--- config.mk ---
export PLATFORM = ihp-sg13g2
export DESIGN_NAME = mult_unit
export DESIGN_NICKNAME = d
export VERILOG_FILES = /design/src/rtl/mult_pkg.sv /design/src/rtl/mult_unit_cond_negate.sv /design/src/rtl/mult_unit.sv
export SDC_FILE = /design/constraint.sdc
export NUM_CORES = 1
export LEC_CHECK = 0
export BUFFER_PORTS_ARGS = -buffer_cell sg13g2_buf_2
export CAP_MARGIN = 10
export CORE_MARGIN = 35
export CORE_UTILIZATION = 28
export CTS_CLUSTER_SIZE = 6
export DETAILED_ROUTE_END_ITERATION = 8
export PLACE_DENSITY_LB_ADDON = 0.3
export SLEW_MARGIN = 20
export SYNTH_ARGS = -nofsm -noshare
export SYNTH_HDL_FRONTEND = slang
export SYNTH_SLANG_ARGS = --single-unit
--- constraint.sdc ---
create_clock -name clk -period 3 [get_ports clk]
set_input_delay 0.6 -clock clk [delete_from_list [all_inputs] [get_ports clk]]
set_output_delay 0.6 -clock clk [all_outputs]
set_load 0.1 [all_outputs]
--- src/rtl/mult_pkg.sv ---
// Shared types and constants for the iterative shift-add multiplier.
package mult_pkg;

    localparam int DEF_WIDTH = 32;

    typedef enum logic [1:0] {
        IDLE   = 2'd0,
        RUN    = 2'd1,
        FINISH = 2'd2
    } state_t;

    function automatic int cnt_width(input int w);
        return (w > 1) ? $clog2(w) : 1;
    endfunction

endpackage

--- src/rtl/mult_unit_cond_negate.sv ---
// Conditional two's-complement negation, used for operand magnitudes and the final product.
module cond_negate #(
    parameter int WIDTH = 32
) (
    input  logic             neg,
    input  logic [WIDTH-1:0] value,
    output logic [WIDTH-1:0] result
);

    assign result = neg ? -value : value;

endmodule

--- src/rtl/mult_unit.sv ---
// Radix-2 shift-add MULT/MULTU unit; hi/lo and done update WIDTH+1 edges after start.
// New starts are ignored while busy; stall_req holds off HI/LO readers until done.
module mult_unit
    import mult_pkg::*;
#(
    parameter int WIDTH = DEF_WIDTH
) (
    input  logic             clk,
    input  logic             rst_n,
    input  logic             start_mult,
    input  logic             mult_sign,
    input  logic [WIDTH-1:0] operand_a,
    input  logic [WIDTH-1:0] operand_b,
    input  logic             read_hilo,
    output logic [WIDTH-1:0] hi,
    output logic [WIDTH-1:0] lo,
    output logic             busy,
    output logic             done,
    output logic             stall_req
);

    localparam int CNT_W = cnt_width(WIDTH);
    localparam logic [CNT_W-1:0] CNT_LAST = CNT_W'(WIDTH - 1);

    state_t             state;
    logic [WIDTH-1:0]   mcand;
    logic [WIDTH-1:0]   mplier;
    logic [WIDTH:0]     acc;
    logic [CNT_W-1:0]   cnt;
    logic               neg;

    logic [WIDTH-1:0]   abs_a;
    logic [WIDTH-1:0]   abs_b;
    logic [2*WIDTH-1:0] product;
    logic [WIDTH:0]     sum;
    logic [2*WIDTH:0]   shifted;

    cond_negate #(.WIDTH(WIDTH)) u_abs_a (
        .neg    (mult_sign & operand_a[WIDTH-1]),
        .value  (operand_a),
        .result (abs_a)
    );

    cond_negate #(.WIDTH(WIDTH)) u_abs_b (
        .neg    (mult_sign & operand_b[WIDTH-1]),
        .value  (operand_b),
        .result (abs_b)
    );

    // acc[WIDTH] is always clear by FINISH: the magnitude product fits in 2*WIDTH bits.
    cond_negate #(.WIDTH(2 * WIDTH)) u_prod (
        .neg    (neg),
        .value  ({acc[WIDTH-1:0], mplier}),
        .result (product)
    );

    always_comb begin
        sum     = acc + {1'b0, (mplier[0] ? mcand : {WIDTH{1'b0}})};
        shifted = {sum, mplier} >> 1;
    end

    always_ff @(posedge clk or negedge rst_n) begin
        if (!rst_n) begin
            state  <= IDLE;
            mcand  <= '0;
            mplier <= '0;
            acc    <= '0;
            cnt    <= '0;
            neg    <= 1'b0;
            hi     <= '0;
            lo     <= '0;
            done   <= 1'b0;
        end else begin
            done <= 1'b0;
            case (state)
                IDLE: begin
                    if (start_mult) begin
                        mcand  <= abs_a;
                        mplier <= abs_b;
                        neg    <= mult_sign & (operand_a[WIDTH-1] ^ operand_b[WIDTH-1]);
                        acc    <= '0;
                        cnt    <= '0;
                        state  <= RUN;
                    end
                end
                RUN: begin
                    acc    <= shifted[2*WIDTH:WIDTH];
                    mplier <= shifted[WIDTH-1:0];
                    cnt    <= cnt + 1'b1;
                    if (cnt == CNT_LAST) begin
                        state <= FINISH;
                    end
                end
                FINISH: begin
                    {hi, lo} <= product;
                    done     <= 1'b1;
                    state    <= IDLE;
                end
                default: state <= IDLE;
            endcase
        end
    end

    assign busy      = (state != IDLE);
    assign stall_req = busy & read_hilo;

endmodule

--- ihp-sg13g2_excerpts/config.mk ---
# Some lines of ihp-sg13g2/config.mk
# The design's config.mk overrides what is set with ?=.
export DONT_USE_CELLS += \
sg13g2_lgcp_1 \
sg13g2_sighold \
sg13g2_slgcp_1 \
sg13g2_dfrbp_2
export IO_PLACER_V ?= Metal2
export IO_PLACER_H ?= Metal3
export MIN_ROUTING_LAYER    ?= Metal2
export MAX_ROUTING_LAYER    ?= Metal5
--- ihp-sg13g2_excerpts/tech.lef ---
# Some lines of ihp-sg13g2/lef/sg13g2_tech.lef
LAYER Metal1
  TYPE ROUTING ;
  DIRECTION HORIZONTAL ;
  PITCH 0.42 ;
  WIDTH 0.16 ;
END Metal1
LAYER Metal2
  TYPE ROUTING ;
  DIRECTION VERTICAL ;
  PITCH 0.48 ;
  WIDTH 0.20 ;
END Metal2
LAYER Metal3
  TYPE ROUTING ;
  DIRECTION HORIZONTAL ;
  PITCH 0.42 ;
  WIDTH 0.20 ;
END Metal3
LAYER Metal4
  TYPE ROUTING ;
  DIRECTION VERTICAL ;
  PITCH 0.48 ;
  WIDTH 0.20 ;
END Metal4
LAYER Metal5
  TYPE ROUTING ;
  DIRECTION HORIZONTAL ;
  PITCH 0.42 ;
  WIDTH 0.20 ;
END Metal5
# Some lines of ihp-sg13g2/lef/sg13g2_stdcell.lef
SITE CoreSite
  CLASS CORE ;
  SIZE 0.48 BY 3.78 ;
END CoreSite
--- ihp-sg13g2_excerpts/setRC.tcl ---
# Some lines of ihp-sg13g2/setRC.tcl
# Resistance in kohm and capacitance in pF, per um of wire. Final timing uses extracted values instead.
set_layer_rc -layer Metal2 -resistance 2.53519E-03 -capacitance 1.69121E-04
set_layer_rc -layer Metal3 -resistance 1.54329E-03 -capacitance 1.82832E-04
set_layer_rc -layer Metal4 -resistance 6.31424E-04 -capacitance 1.66454E-04
set_layer_rc -layer Metal5 -resistance 6.84051E-04 -capacitance 8.57431E-05
set_wire_rc -signal -resistance 2.07259E-03 -capacitance 1.73072E-04
set_wire_rc -clock -resistance 2.48603E-03 -capacitance 1.44812E-04
--- ihp-sg13g2_excerpts/cells.lib ---
/* Parts of the Liberty data used for synthesis and timing (excerpt, values as in the source).
   Cells: for some kinds of gate, the type with the most instances after synthesis of the first run.
   Some cells of the worst setup path after synthesis of the first run are included. Delay tables
   are given for some arcs of that path, cut to the rows and columns near its slews and loads. Where
   several tables fit an arc's edges, the slowest sets its delay; tables that set no delay on this
   path are left out. The other tables are samples, cut to their first index points. Other cells,
   attributes and tables are omitted. */
/* ihp-sg13g2/lib/sg13g2_stdcell_typ_1p20V_25C.lib */
library (sg13g2_stdcell_typ_1p20V_25C) {
  delay_model : table_lookup;
  capacitive_load_unit (1,pf);
  leakage_power_unit : "1pW";
  time_unit : "1ns";
  voltage_unit : "1V";
  nom_temperature : 25;
  nom_voltage : 1.2;
  operating_conditions (sg13g2_stdcell_typ_1p20V_25C) {
    process : 1;
    temperature : 25;
    voltage : 1.2;
  }
  lu_table_template (TIMING_DELAY_7x7ds1) {
    variable_1 : input_net_transition;
    variable_2 : total_output_net_capacitance;
  }
  power_lut_template (passive_POWER_7x1ds1) {
    variable_1 : input_transition_time;
  }
  cell (sg13g2_buf_4) {
    area : 14.5152;
    pin (X) {
      direction : "output";
      function : "A";
      timing () {
        related_pin : "A";
        timing_sense : positive_unate;
        timing_type : combinational;
        cell_fall (TIMING_DELAY_7x7ds1) {
          index_1 ("0.0186, 0.0966, 0.174");
          index_2 ("0.001, 0.0936");
          values ( \
            "0.0624446, 0.126646", \
            "0.0998451, 0.165055", \
            "0.124525, 0.191821" \
          );
        }
      }
    }
    pin (A) {
      direction : "input";
      capacitance : 0.00370215;
    }
  }
  cell (sg13g2_dfrbpq_1) {
    area : 48.9888;
    cell_leakage_power : 510.516;
    pin (Q) {
      direction : "output";
      function : "IQ";
    }
    pin (CLK) {
      direction : "input";
      capacitance : 0.00276968;
      internal_power () {
        rise_power (passive_POWER_7x1ds1) {
          index_1 ("0.0186, 0.0966, 0.174");
          values ( \
            "0.0110468, 0.0106605, 0.0106869" \
          );
        }
      }
    }
    pin (D) {
      direction : "input";
      capacitance : 0.00141962;
    }
    pin (RESET_B) {
      direction : "input";
      capacitance : 0.00508666;
    }
    ff (IQ,IQN) {
      clear : "RESET_B'";
      clocked_on : "CLK";
      next_state : "D";
    }
  }
  cell (sg13g2_nand2_1) {
    area : 7.2576;
    cell_leakage_power : 81.2456;
    pin (Y) {
      direction : "output";
      function : "!(A*B)";
    }
    pin (A) {
      direction : "input";
      capacitance : 0.00288593;
    }
    pin (B) {
      direction : "input";
      capacitance : 0.00297812;
    }
  }
  cell (sg13g2_nand3_1) {
    area : 9.072;
    pin (Y) {
      direction : "output";
      function : "!(A*B*C)";
      timing () {
        related_pin : "C";
        timing_sense : negative_unate;
        timing_type : combinational;
        cell_fall (TIMING_DELAY_7x7ds1) {
          index_1 ("0.0186, 0.0966");
          index_2 ("0.001, 0.0234, 0.039");
          values ( \
            "0.0571511, 0.192513, 0.285443", \
            "0.0828929, 0.223763, 0.317191" \
          );
        }
      }
    }
    pin (A) {
      direction : "input";
      capacitance : 0.00287977;
    }
    pin (B) {
      direction : "input";
      capacitance : 0.00300949;
    }
    pin (C) {
      direction : "input";
      capacitance : 0.00297917;
    }
  }
  cell (sg13g2_nor4_2) {
    area : 21.7728;
    pin (Y) {
      direction : "output";
      function : "!(A+B+C+D)";
      timing () {
        related_pin : "D";
        timing_sense : negative_unate;
        timing_type : combinational;
        cell_rise (TIMING_DELAY_7x7ds1) {
          index_1 ("0.0186, 0.0966, 0.174");
          index_2 ("0.001, 0.0468");
          values ( \
            "0.0622659, 0.339914", \
            "0.0865372, 0.365531", \
            "0.10441, 0.392836" \
          );
        }
      }
    }
    pin (A) {
      direction : "input";
      capacitance : 0.00575888;
    }
    pin (B) {
      direction : "input";
      capacitance : 0.00571716;
    }
    pin (C) {
      direction : "input";
      capacitance : 0.00567206;
    }
    pin (D) {
      direction : "input";
      capacitance : 0.00553397;
    }
  }
  cell (sg13g2_o21ai_1) {
    area : 9.072;
    cell_leakage_power : 126.64;
    pin (Y) {
      direction : "output";
      function : "!((A1+A2)*B1)";
      timing () {
        related_pin : "B1";
        timing_sense : negative_unate;
        timing_type : combinational;
        when : "(!A1 * A2)";
        cell_rise (TIMING_DELAY_7x7ds1) {
          index_1 ("0.0186, 0.0966");
          index_2 ("0.001, 0.0234");
          values ( \
            "0.0262113, 0.103863", \
            "0.049992, 0.147256" \
          );
        }
      }
    }
    pin (A1) {
      direction : "input";
      capacitance : 0.00337155;
    }
    pin (A2) {
      direction : "input";
      capacitance : 0.0033406;
    }
    pin (B1) {
      direction : "input";
      capacitance : 0.00320963;
    }
  }
  cell (sg13g2_or4_1) {
    area : 14.5152;
    pin (X) {
      direction : "output";
      function : "(A+B+C+D)";
      timing () {
        related_pin : "D";
        timing_sense : positive_unate;
        timing_type : combinational;
        cell_fall (TIMING_DELAY_7x7ds1) {
          index_1 ("0.0186, 0.0966");
          index_2 ("0.001, 0.0234");
          values ( \
            "0.140717, 0.227439", \
            "0.166576, 0.253652" \
          );
        }
      }
    }
    pin (A) {
      direction : "input";
      capacitance : 0.00258785;
    }
    pin (B) {
      direction : "input";
      capacitance : 0.00249715;
    }
    pin (C) {
      direction : "input";
      capacitance : 0.00246439;
    }
    pin (D) {
      direction : "input";
      capacitance : 0.00238229;
    }
  }
  cell (sg13g2_or4_2) {
    area : 16.3296;
    pin (X) {
      direction : "output";
      function : "(A+B+C+D)";
      timing () {
        related_pin : "A";
        timing_sense : positive_unate;
        timing_type : combinational;
        cell_fall (TIMING_DELAY_7x7ds1) {
          index_1 ("0.0186, 0.0966");
          index_2 ("0.001, 0.0468");
          values ( \
            "0.231704, 0.337034", \
            "0.257882, 0.363022" \
          );
        }
      }
    }
    pin (A) {
      direction : "input";
      capacitance : 0.00256792;
    }
    pin (B) {
      direction : "input";
      capacitance : 0.00249513;
    }
    pin (C) {
      direction : "input";
      capacitance : 0.0024635;
    }
    pin (D) {
      direction : "input";
      capacitance : 0.00237806;
    }
  }
}
* The excerpt's cells in the synthesized netlist of the first run
** Instances and area
- nand2_1 :: count 237, total area 1720.1 um2
- o21ai_1 :: count 234, total area 2122.8 um2
- dfrbpq_1 :: count 169, total area 8279.1 um2
- nand3_1 :: count 41, total area 372.0 um2
- or4_1 :: count 10, total area 145.2 um2
- nor4_2 :: count 4, total area 87.1 um2
- buf_4 :: count 4, total area 58.1 um2
- or4_2 :: count 1, total area 16.3 um2
- types not in the excerpt (27) :: count 884, total area 8848.2 um2
- all cells :: count 1584, total area 21648.8 um2

* Cell delays on the worst setup path before layout of the first run
OpenSTA, ideal clock, no wires.
** Start of the path
- Path kind :: input -> register
- Arrival at the input port :: 0.6000 ns
** Arcs
- or4_2 :: pins A to X, edges fall to fall, slew at the input 0.0000 ns, load capacitance 0.0107 pF, arc delay 0.2477 ns
- nor4_2 :: pins D to Y, edges fall to rise, slew at the input 0.0650 ns, load capacitance 0.0092 pF, arc delay 0.1266 ns
- nand4_1 :: pins D to Y, edges rise to fall, slew at the input 0.1418 ns, load capacitance 0.0104 pF, arc delay 0.1968 ns
- nor4_2 :: pins D to Y, edges fall to rise, slew at the input 0.1536 ns, load capacitance 0.0151 pF, arc delay 0.1875 ns
- nand4_1 :: pins B to Y, edges rise to fall, slew at the input 0.1981 ns, load capacitance 0.0036 pF, arc delay 0.1424 ns
- buf_4 :: pins A to X, edges fall to fall, slew at the input 0.0985 ns, load capacitance 0.0146 pF, arc delay 0.1100 ns
- or3_1 :: pins B to X, edges fall to fall, slew at the input 0.0289 ns, load capacitance 0.0036 pF, arc delay 0.1404 ns
- buf_4 :: pins A to X, edges fall to fall, slew at the input 0.0361 ns, load capacitance 0.0111 pF, arc delay 0.0779 ns
- or4_1 :: pins D to X, edges fall to fall, slew at the input 0.0244 ns, load capacitance 0.0060 pF, arc delay 0.1620 ns
- o21ai_1 :: pins A2 to Y, edges fall to rise, slew at the input 0.0517 ns, load capacitance 0.0031 pF, arc delay 0.0860 ns
- nand3_1 :: pins C to Y, edges rise to fall, slew at the input 0.0721 ns, load capacitance 0.0031 pF, arc delay 0.0880 ns
- o21ai_1 :: pins B1 to Y, edges fall to rise, slew at the input 0.0541 ns, load capacitance 0.0014 pF, arc delay 0.0386 ns
** End of the path
- Arrival :: 2.2040 ns
- Required time :: 2.8737 ns
- Setup slack :: 0.6698 ns

==> impl_metrics.tcl, run 1 <==
set metrics [dict create \
    grt_max_degree 17 \
    clkSinkCount 169 \
    ant_nets 0 \
    wl_per_cell_microns 30.0 \
    violations "fanout limit" \
    vias 11365 \
    dieWidth_microns 348 \
    fin_crit_sh_pct 81.7 \
    first_pass_iters 5 \
    crit_arrival_ps 2630 \
    vdd.ir_drop.worst_uv 15100 \
    finalCriticalPeriod_ps 2450 \
    routabilityCongestion 0.523 \
    p_total_w 0.0122 \
    grt.total_usage_pct 5.71 \
    final_area_sq_um 25200 \
    syn_avg_cell_area_sq_um 13.7 \
    fmaxAchievable_mhz 408 \
    cts_buffers 49 \
    tns_ps 0 \
    powerDensity_nw_per_um2 484 \
    cp_top_family "compound AO/OA/AOI/OAI gates" \
    cts-resized-gates 0 \
    antenna_found_initial 0 \
    worst_setup_path_end_kind "register" \
    cts_tree "built" \
    slowest_delay_ps 360 \
    ioPinCount 136 \
    dpl_cell_area_sq_um 22900 \
    drive_above_1_share_pct 11.0 \
    worstPathCellList "buf_2 > buf_2 > a21oi_1 > nor3_1 > nand3_1 > nor4_1 > a22oi_1 > o21ai_1 > a21oi_1 > o21ai_1 > a21oi_1 > or3_1" \
    die_h_microns 348 \
    port_buffers 135 \
    clk_path_buf_depth 3 \
    clock_latency_ps 300 \
    hold_buffers 0 \
    num_rows 72 \
    wl_microns 53900 \
    antennaDiodeCount 0 \
    finClkSkew_ps 13.7 \
    maxSlewViolCount 0 \
    grt-ovfl-total 0 \
    cp_num_buf_inv 2 \
    synth_area_sq_um 21700 \
    ys_ff_latch 169 \
    critical_path_class "reg2reg" \
    vias_per_cell 6.33 \
    setup_viol 0 \
    tightest_slew_ps 488 \
    num-nets-final 1857 \
    grt_pass1_vias 11544 \
    dpl.hpwl_microns 44100 \
    core-area_sq_um 75600 \
    ys_seq_area_share_pct 38.2 \
    cp.required_ps 3180 \
    drtIter0Drc 622 \
    path_common_cell "a21oi_1" \
    die-area_sq_um 121000 \
    drv_fanout 1 \
    ys_types 35 \
    slowest_stage "o21ai_1" \
    cts_setup_buffers 0 \
    status "complete, but fails checks" \
    fillCellCount 5031 \
    synthCells 1584 \
    path_clk_slew_ps 20 \
    hold_viol 0 \
    setup.worst_path.start_class "register" \
    yosys_warnings 1 \
    crit_fanout 8 \
    grt_pass1_wl_microns 81400 \
    syn-num-nets 1653 \
    htree_num_levels 5 \
    syn2layout_area_growth_pct 16.5 \
    start_util_pct 28.6 \
    rsz0062_at_grt "false" \
    max_cap_viol_count 0 \
    drc_errors 0 \
    cts-root-buf "buf_16" \
    holdCritPathClass "reg2reg" \
    tap_cells 0 \
    max_slew_margin_pct 80.5 \
    p_leak_nw 3280 \
]
-- sequential cells by signal, summed over array words and instances, names as in the netlist --
signal	cells
mcand	32
mplier	32
acc	32
state	2
done	1
lo	32
hi	32
neg	1
cnt	5
-- worst register-to-register path: cells and delay by family (launching register included) --
| kind | cells | stage delay (ps) |
|---|---|---|
| AOI/OAI and AO/OA | 6 | 1120 |
| DFF | 1 | 280 |
| and+or+nand+nor | 4 | 600 |
| buffers and inverters | 2 | 330 |
-- path summary, 6_finish.rpt --
check / end / slack [ps] / cells past startpoint / startpoint
min: lo[6]$_DFFE_PN0P_ / 280 / 2 / lo[6]$_DFFE_PN0P_
max reg2reg: acc[22]$_DFFE_PN0P_ / 550 / 12 / mplier[0]$_DFFE_PN0P_
max in group asynchronous: lo[6]$_DFFE_PN0P_ / 1620 / 5 / rst_n
max: acc[22]$_DFFE_PN0P_ / 550 / 12 / mplier[0]$_DFFE_PN0P_
min in group asynchronous: lo[26]$_DFFE_PN0P_ / 730 / 2 / rst_n
min reg2reg: lo[6]$_DFFE_PN0P_ / 280 / 2 / lo[6]$_DFFE_PN0P_
-- synth_stat cells (all sizes together) --
cell type | n | area [sq um]
a21o | 23 | 292
and3 | 6 | 76.2
nand4 | 16 | 174
dfrbpq | 169 | 8280
a22oi | 65 | 705
nor4 | 25 | 316
o21ai | 234 | 2120
a221oi | 12 | 174
nand3 | 41 | 372
nand3b | 13 | 165
or3 | 15 | 192
xnor2 | 107 | 1550
nor3 | 47 | 441
a21oi | 82 | 744
nand2b | 20 | 181
nor2b | 17 | 154
xor2 | 70 | 1020
buf | 150 | 1160
or2 | 25 | 227
inv | 69 | 376
mux2 | 4 | 72.6
or4 | 11 | 161
nor2 | 100 | 729
and2 | 23 | 209
nand2 | 239 | 1740
and4 | 1 | 14.5
-- power breakdown --
part           total [W]  switching, W  internal [W]
registers        0.00468      0.000601       0.00407
clock network    0.00328      0.000908       0.00237
logic            0.00425       0.00255       0.00169
total             0.0122       0.00406       0.00814
-- logic make-up after synthesis --
| kind of cell | synth area share [%] |
|---|---|
| and+or+nand+nor | 23.8 |
| AOI/OAI and AO/OA | 18.7 |
| buffers and inverters | 7.09 |
| xor gates and xnor gates | 11.9 |
| DFF | 38.2 |
| muxes | 0.335 |
-- metal layers --
metal,wire (microns),global-route usage (%),up-vias
Metal1,-,-,5911
Metal2,26900,13.2,5256
Metal4,1120,0.0479,2
Metal3,25900,9.90,196
Metal5,1,0,-
-- final cells by class --
type / instances / area, sq um / share of cell area, %
clock buffer: 49 / 2220 / 8.82
clock inverter: 9 / 49.0 / 0.194
inverter: 69 / 376 / 1.49
multi-input combinational: 1196 / 11800 / 46.9
sequential: 169 / 8280 / 32.8
timing repair buffer: 303 / 2450 / 9.72
-- stage by stage --
step	util (%)	cells	worst slack [ps]	hold WS, ps
after CTS	33.3	1795	580	281
final	33.3	1795	548	277
after global routing	33.3	1795	339	295
after floorplan	-	1584	670	271
after global placement	30.3	1737	287	272
after detailed placement	30.3	1737	287	274
-- layout by cell type (no fill, tap or decap), drive strengths merged, types with 12 or more instances in the layout --
cell and n:
nor2b 17, nand4 16, xor2 70, dfrbpq 169
nor4 25, xnor2 107, nor3 47, inv 78
nand2b 20, a21oi 82, nand3b 13, or3 15
o21ai 234, or2 25, buf 352, nor2 100
nand2 239, and2 23, a22oi 65, a221oi 12
a21o 23, nand3 41
Power figures use the tool's default switching activity.
==> run 2, diff against run 1 <==
--- a/config.mk
+++ b/config.mk
@@ -5,6 +5,7 @@
 export SDC_FILE = /design/constraint.sdc
 export NUM_CORES = 1
 export LEC_CHECK = 0
+export ABC_AREA = 1
 export BUFFER_PORTS_ARGS = -buffer_cell sg13g2_buf_2
 export CAP_MARGIN = 10
 export CORE_MARGIN = 35
==> constraint.sdc (replaced) <==
create_clock -name clk -period 2.5 [get_ports clk]
set_input_delay 0.5 -clock clk [delete_from_list [all_inputs] [get_ports clk]]
set_output_delay 0.5 -clock clk [all_outputs]
set_load 0.1 [all_outputs]
==> run 2 against run 1 <==
The flow finishes with violations (fanout limit, setup timing). Highest routed layer unchanged. Register-to-register slack lost 1000 ps. Wire length shrank 10%. Count of clock-buffer cells in the layout is the same. Cell area shrank 1.3%. Sequential power grew 27%. Largest cell class unchanged. Largest power group is now combinational cells.
==> impl_metrics.tcl, run 2 <==
set metrics [dict create \
    start_util_pct 28.4 \
    port_buffers 135 \
    ys_seq_area_share_pct 43.6 \
    fin_util_pct 37.2 \
    slowest_stage "dfrbpq_2" \
    maxSlewViolCount 0 \
    synthTopCellsByArea "dfrbpq_1, o21ai_1, a21oi_1" \
    dpl.hpwl_microns 37400 \
    synth_common_cells "nor2_1, o21ai_1, dfrbpq_1" \
    synth_area_sq_um 19000 \
    crit_fanout 6 \
    synth_top_area_cell "dfrbpq_1" \
    p_leak_nw 2750 \
    status "complete, but fails checks" \
    layout_common_cells "buf_1, o21ai_1, nor2_1" \
    wl_microns 48500 \
    cp_num_buf_inv 4 \
    htree_num_levels 5 \
    grt-ovfl-total 0 \
    clk_path_buf_depth 3 \
    num-nets-final 2006 \
    violations "fanout limit, setup timing" \
    setup_viol 46 \
    clock_latency_ps 370 \
    yosys_warnings 1 \
    hold_viol 0 \
    vias 10697 \
    cp.required_ps 2750 \
    slowest_delay_ps 180 \
    first_pass_iters 4 \
    syn_avg_cell_area_sq_um 13.6 \
    p_total_w 0.0156 \
    path_common_cell "nor3_2" \
    dieWidth_microns 330 \
    max_cap_viol_count 0 \
    finalCriticalPeriod_ps 2950 \
    final_common_cell "buf_1" \
    hold_buffers 0 \
    die-area_sq_um 109000 \
    grt_pass1_wl_microns 72000 \
    finClkSkew_ps 7.54 \
    grt_pass1_vias 10746 \
    drv_fanout 1 \
    ant_nets 0 \
    antenna_found_initial 0 \
    powerDensity_nw_per_um2 628 \
    syn-num-nets 1464 \
    cts_tree "built" \
    tightest_slew_ps 504 \
    vdd.ir_drop.worst_uv 12400 \
    num_rows 68 \
    drc_errors 0 \
    core-area_sq_um 66900 \
    cts-root-buf "buf_8" \
    setup.worst_path.start_class "register" \
    die_h_microns 330 \
    worstPathCellList "nor2_2 > nand4_1 > buf_2 > nor3_2 > buf_1 > nand4_1 > nor3_2 > nand4_1 > nor3_2 > nand4_1 > nor3_2 > nand4_1 > buf_2 > nor3_2 > nand4_1 > nor3_2 > nand3_1 > nor3_2 > buf_8 > nand3_1 > nand2_1 > nand2_2 > nand3_1 > nand2_2" \
    routabilityCongestion 0.527 \
    cts_buffers 49 \
    fin_crit_sh_pct 118 \
    fin_ws_ps -452 \
    grt.total_usage_pct 5.68 \
    antennaDiodeCount 0 \
    holdCritPathClass "reg2reg" \
    critical_path_class "reg2reg" \
    worst_setup_path_end_kind "register" \
    cp_top_family "simple AND/OR/NAND/NOR gates" \
    drive_above_1_share_pct 16.0 \
    fillCellCount 4395 \
    metal4RoutedLength_microns 1090 \
    fmaxAchievable_mhz 339 \
    synthCells 1395 \
    max_slew_margin_pct 79.9 \
    clkSinkCount 169 \
    synth_top_area_share_pct 43.6 \
    synth_top_flop_cell "dfrbpq_1" \
    syn2layout_area_growth_pct 31.0 \
    highest_layer "Metal5" \
    path_clk_slew_ps 30 \
    tap_cells 0 \
    vias_per_cell 5.50 \
    wl_per_cell_microns 24.9 \
    crit_arrival_ps 3210 \
    yosysMostFrequentCell "nor2_1" \
    wl_metal2_microns 25100 \
    ioPinCount 136 \
    ys_ff_latch 169 \
    rsz0062_at_grt "true" \
    grt_max_degree 17 \
    ys_types 30 \
    wl_metal3_microns 22200 \
    drtIter0Drc 440 \
]
-- run 2: cells by family (layout without fill, tap and decap cells) --
family	count (synthesis)	count (layout)	share of synthesized area, %
flops	169	169	43.6
xor+xnor	116	116	8.86
compound gates	348	348	16.8
mux	1	1	0.0955
buf+inv	225	774	7.57
simple gates	536	536	23.1
-- run 2: cell type report --
class / instances / area (sq um) / area share [%]
Clock inverter: 9 / 49.0 / 0.197
Inverter: 158 / 920 / 3.70
Sequential cell: 169 / 8280 / 33.3
Clock buffer: 49 / 1500 / 6.05
Multi-Input combinational cell: 1001 / 9590 / 38.5
Timing Repair Buffer: 558 / 4530 / 18.2
-- run 2: final timing paths --
| path | start | end | slack (ps) | cells past startpoint |
|---|---|---|---|---|
| min in group asynchronous | rst_n | acc[16]$_DFFE_PN0P_ | 440 | 1 |
| max in group asynchronous | rst_n | hi[21]$_DFFE_PN0P_ | 1370 | 4 |
| min | acc[7]$_DFFE_PN0P_ | acc[7]$_DFFE_PN0P_ | 290 | 2 |
| max | mplier[1]$_DFFE_PN0P_ | hi[25]$_DFFE_PN0P_ | -450 | 24 |
| max reg2reg | mplier[1]$_DFFE_PN0P_ | hi[25]$_DFFE_PN0P_ | -450 | 24 |
| min reg2reg | acc[7]$_DFFE_PN0P_ | acc[7]$_DFFE_PN0P_ | 290 | 2 |
-- run 2: per-layer routing --
| layer | GRT usage [%] | vias to the layer above |
|---|---|---|
| Metal2 | 13.3 | 4764 |
| Metal4 | 0.0776 | 4 |
| Metal3 | 9.69 | 160 |
| Metal1 | - | 5769 |
| Metal5 | 0 | - |
-- run 2: metrics by stage --
step | instance area, sq um | setup TNS [ps] | std cells | hold WS [ps] | setup WS (ps)
after floorplan | 19200 | -10690 | 1395 | 262 | -489
after global placement | 22100 | -14080 | 1770 | 274 | -461
after detailed placement | 22100 | -15500 | 1770 | 283 | -525
after CTS | 24300 | -11370 | 1899 | 292 | -404
after global routing | 24900 | -27000 | 1944 | 306 | -699
final | 24900 | -13690 | 1944 | 289 | -452
-- run 2: power breakdown --
part / switching (W) / internal (W) / total [W]
sequential: 0.000527 / 0.00543 / 0.00596
combinational: 0.00453 / 0.00228 / 0.00682
clock: 0.000924 / 0.00191 / 0.00284
-- run 2: timing repair --
item	4_1_cts	5_1_grt
setup buffers	71	78
hold endpoints to repair	0	0
pin swaps	6	41
resized for setup	19	60
setup endpoints to repair	46	63
-- run 2: worst register-to-register path, stage by stage, from the launching register on --
cell and delay (ps):
dfrbpq_2 180, nor2_2 60, nand4_1 100, buf_2 110, nor3_2 120, buf_1 100, nand4_1 140, nor3_2 110
nand4_1 160, nor3_2 110, nand4_1 180, nor3_2 120, nand4_1 140, buf_2 120, nor3_2 90, nand4_1 160
nor3_2 150, nand3_1 160, nor3_2 120, buf_8 110, nand3_1 100, nand2_1 70, nand2_2 50, nand3_1 50
nand2_2 40
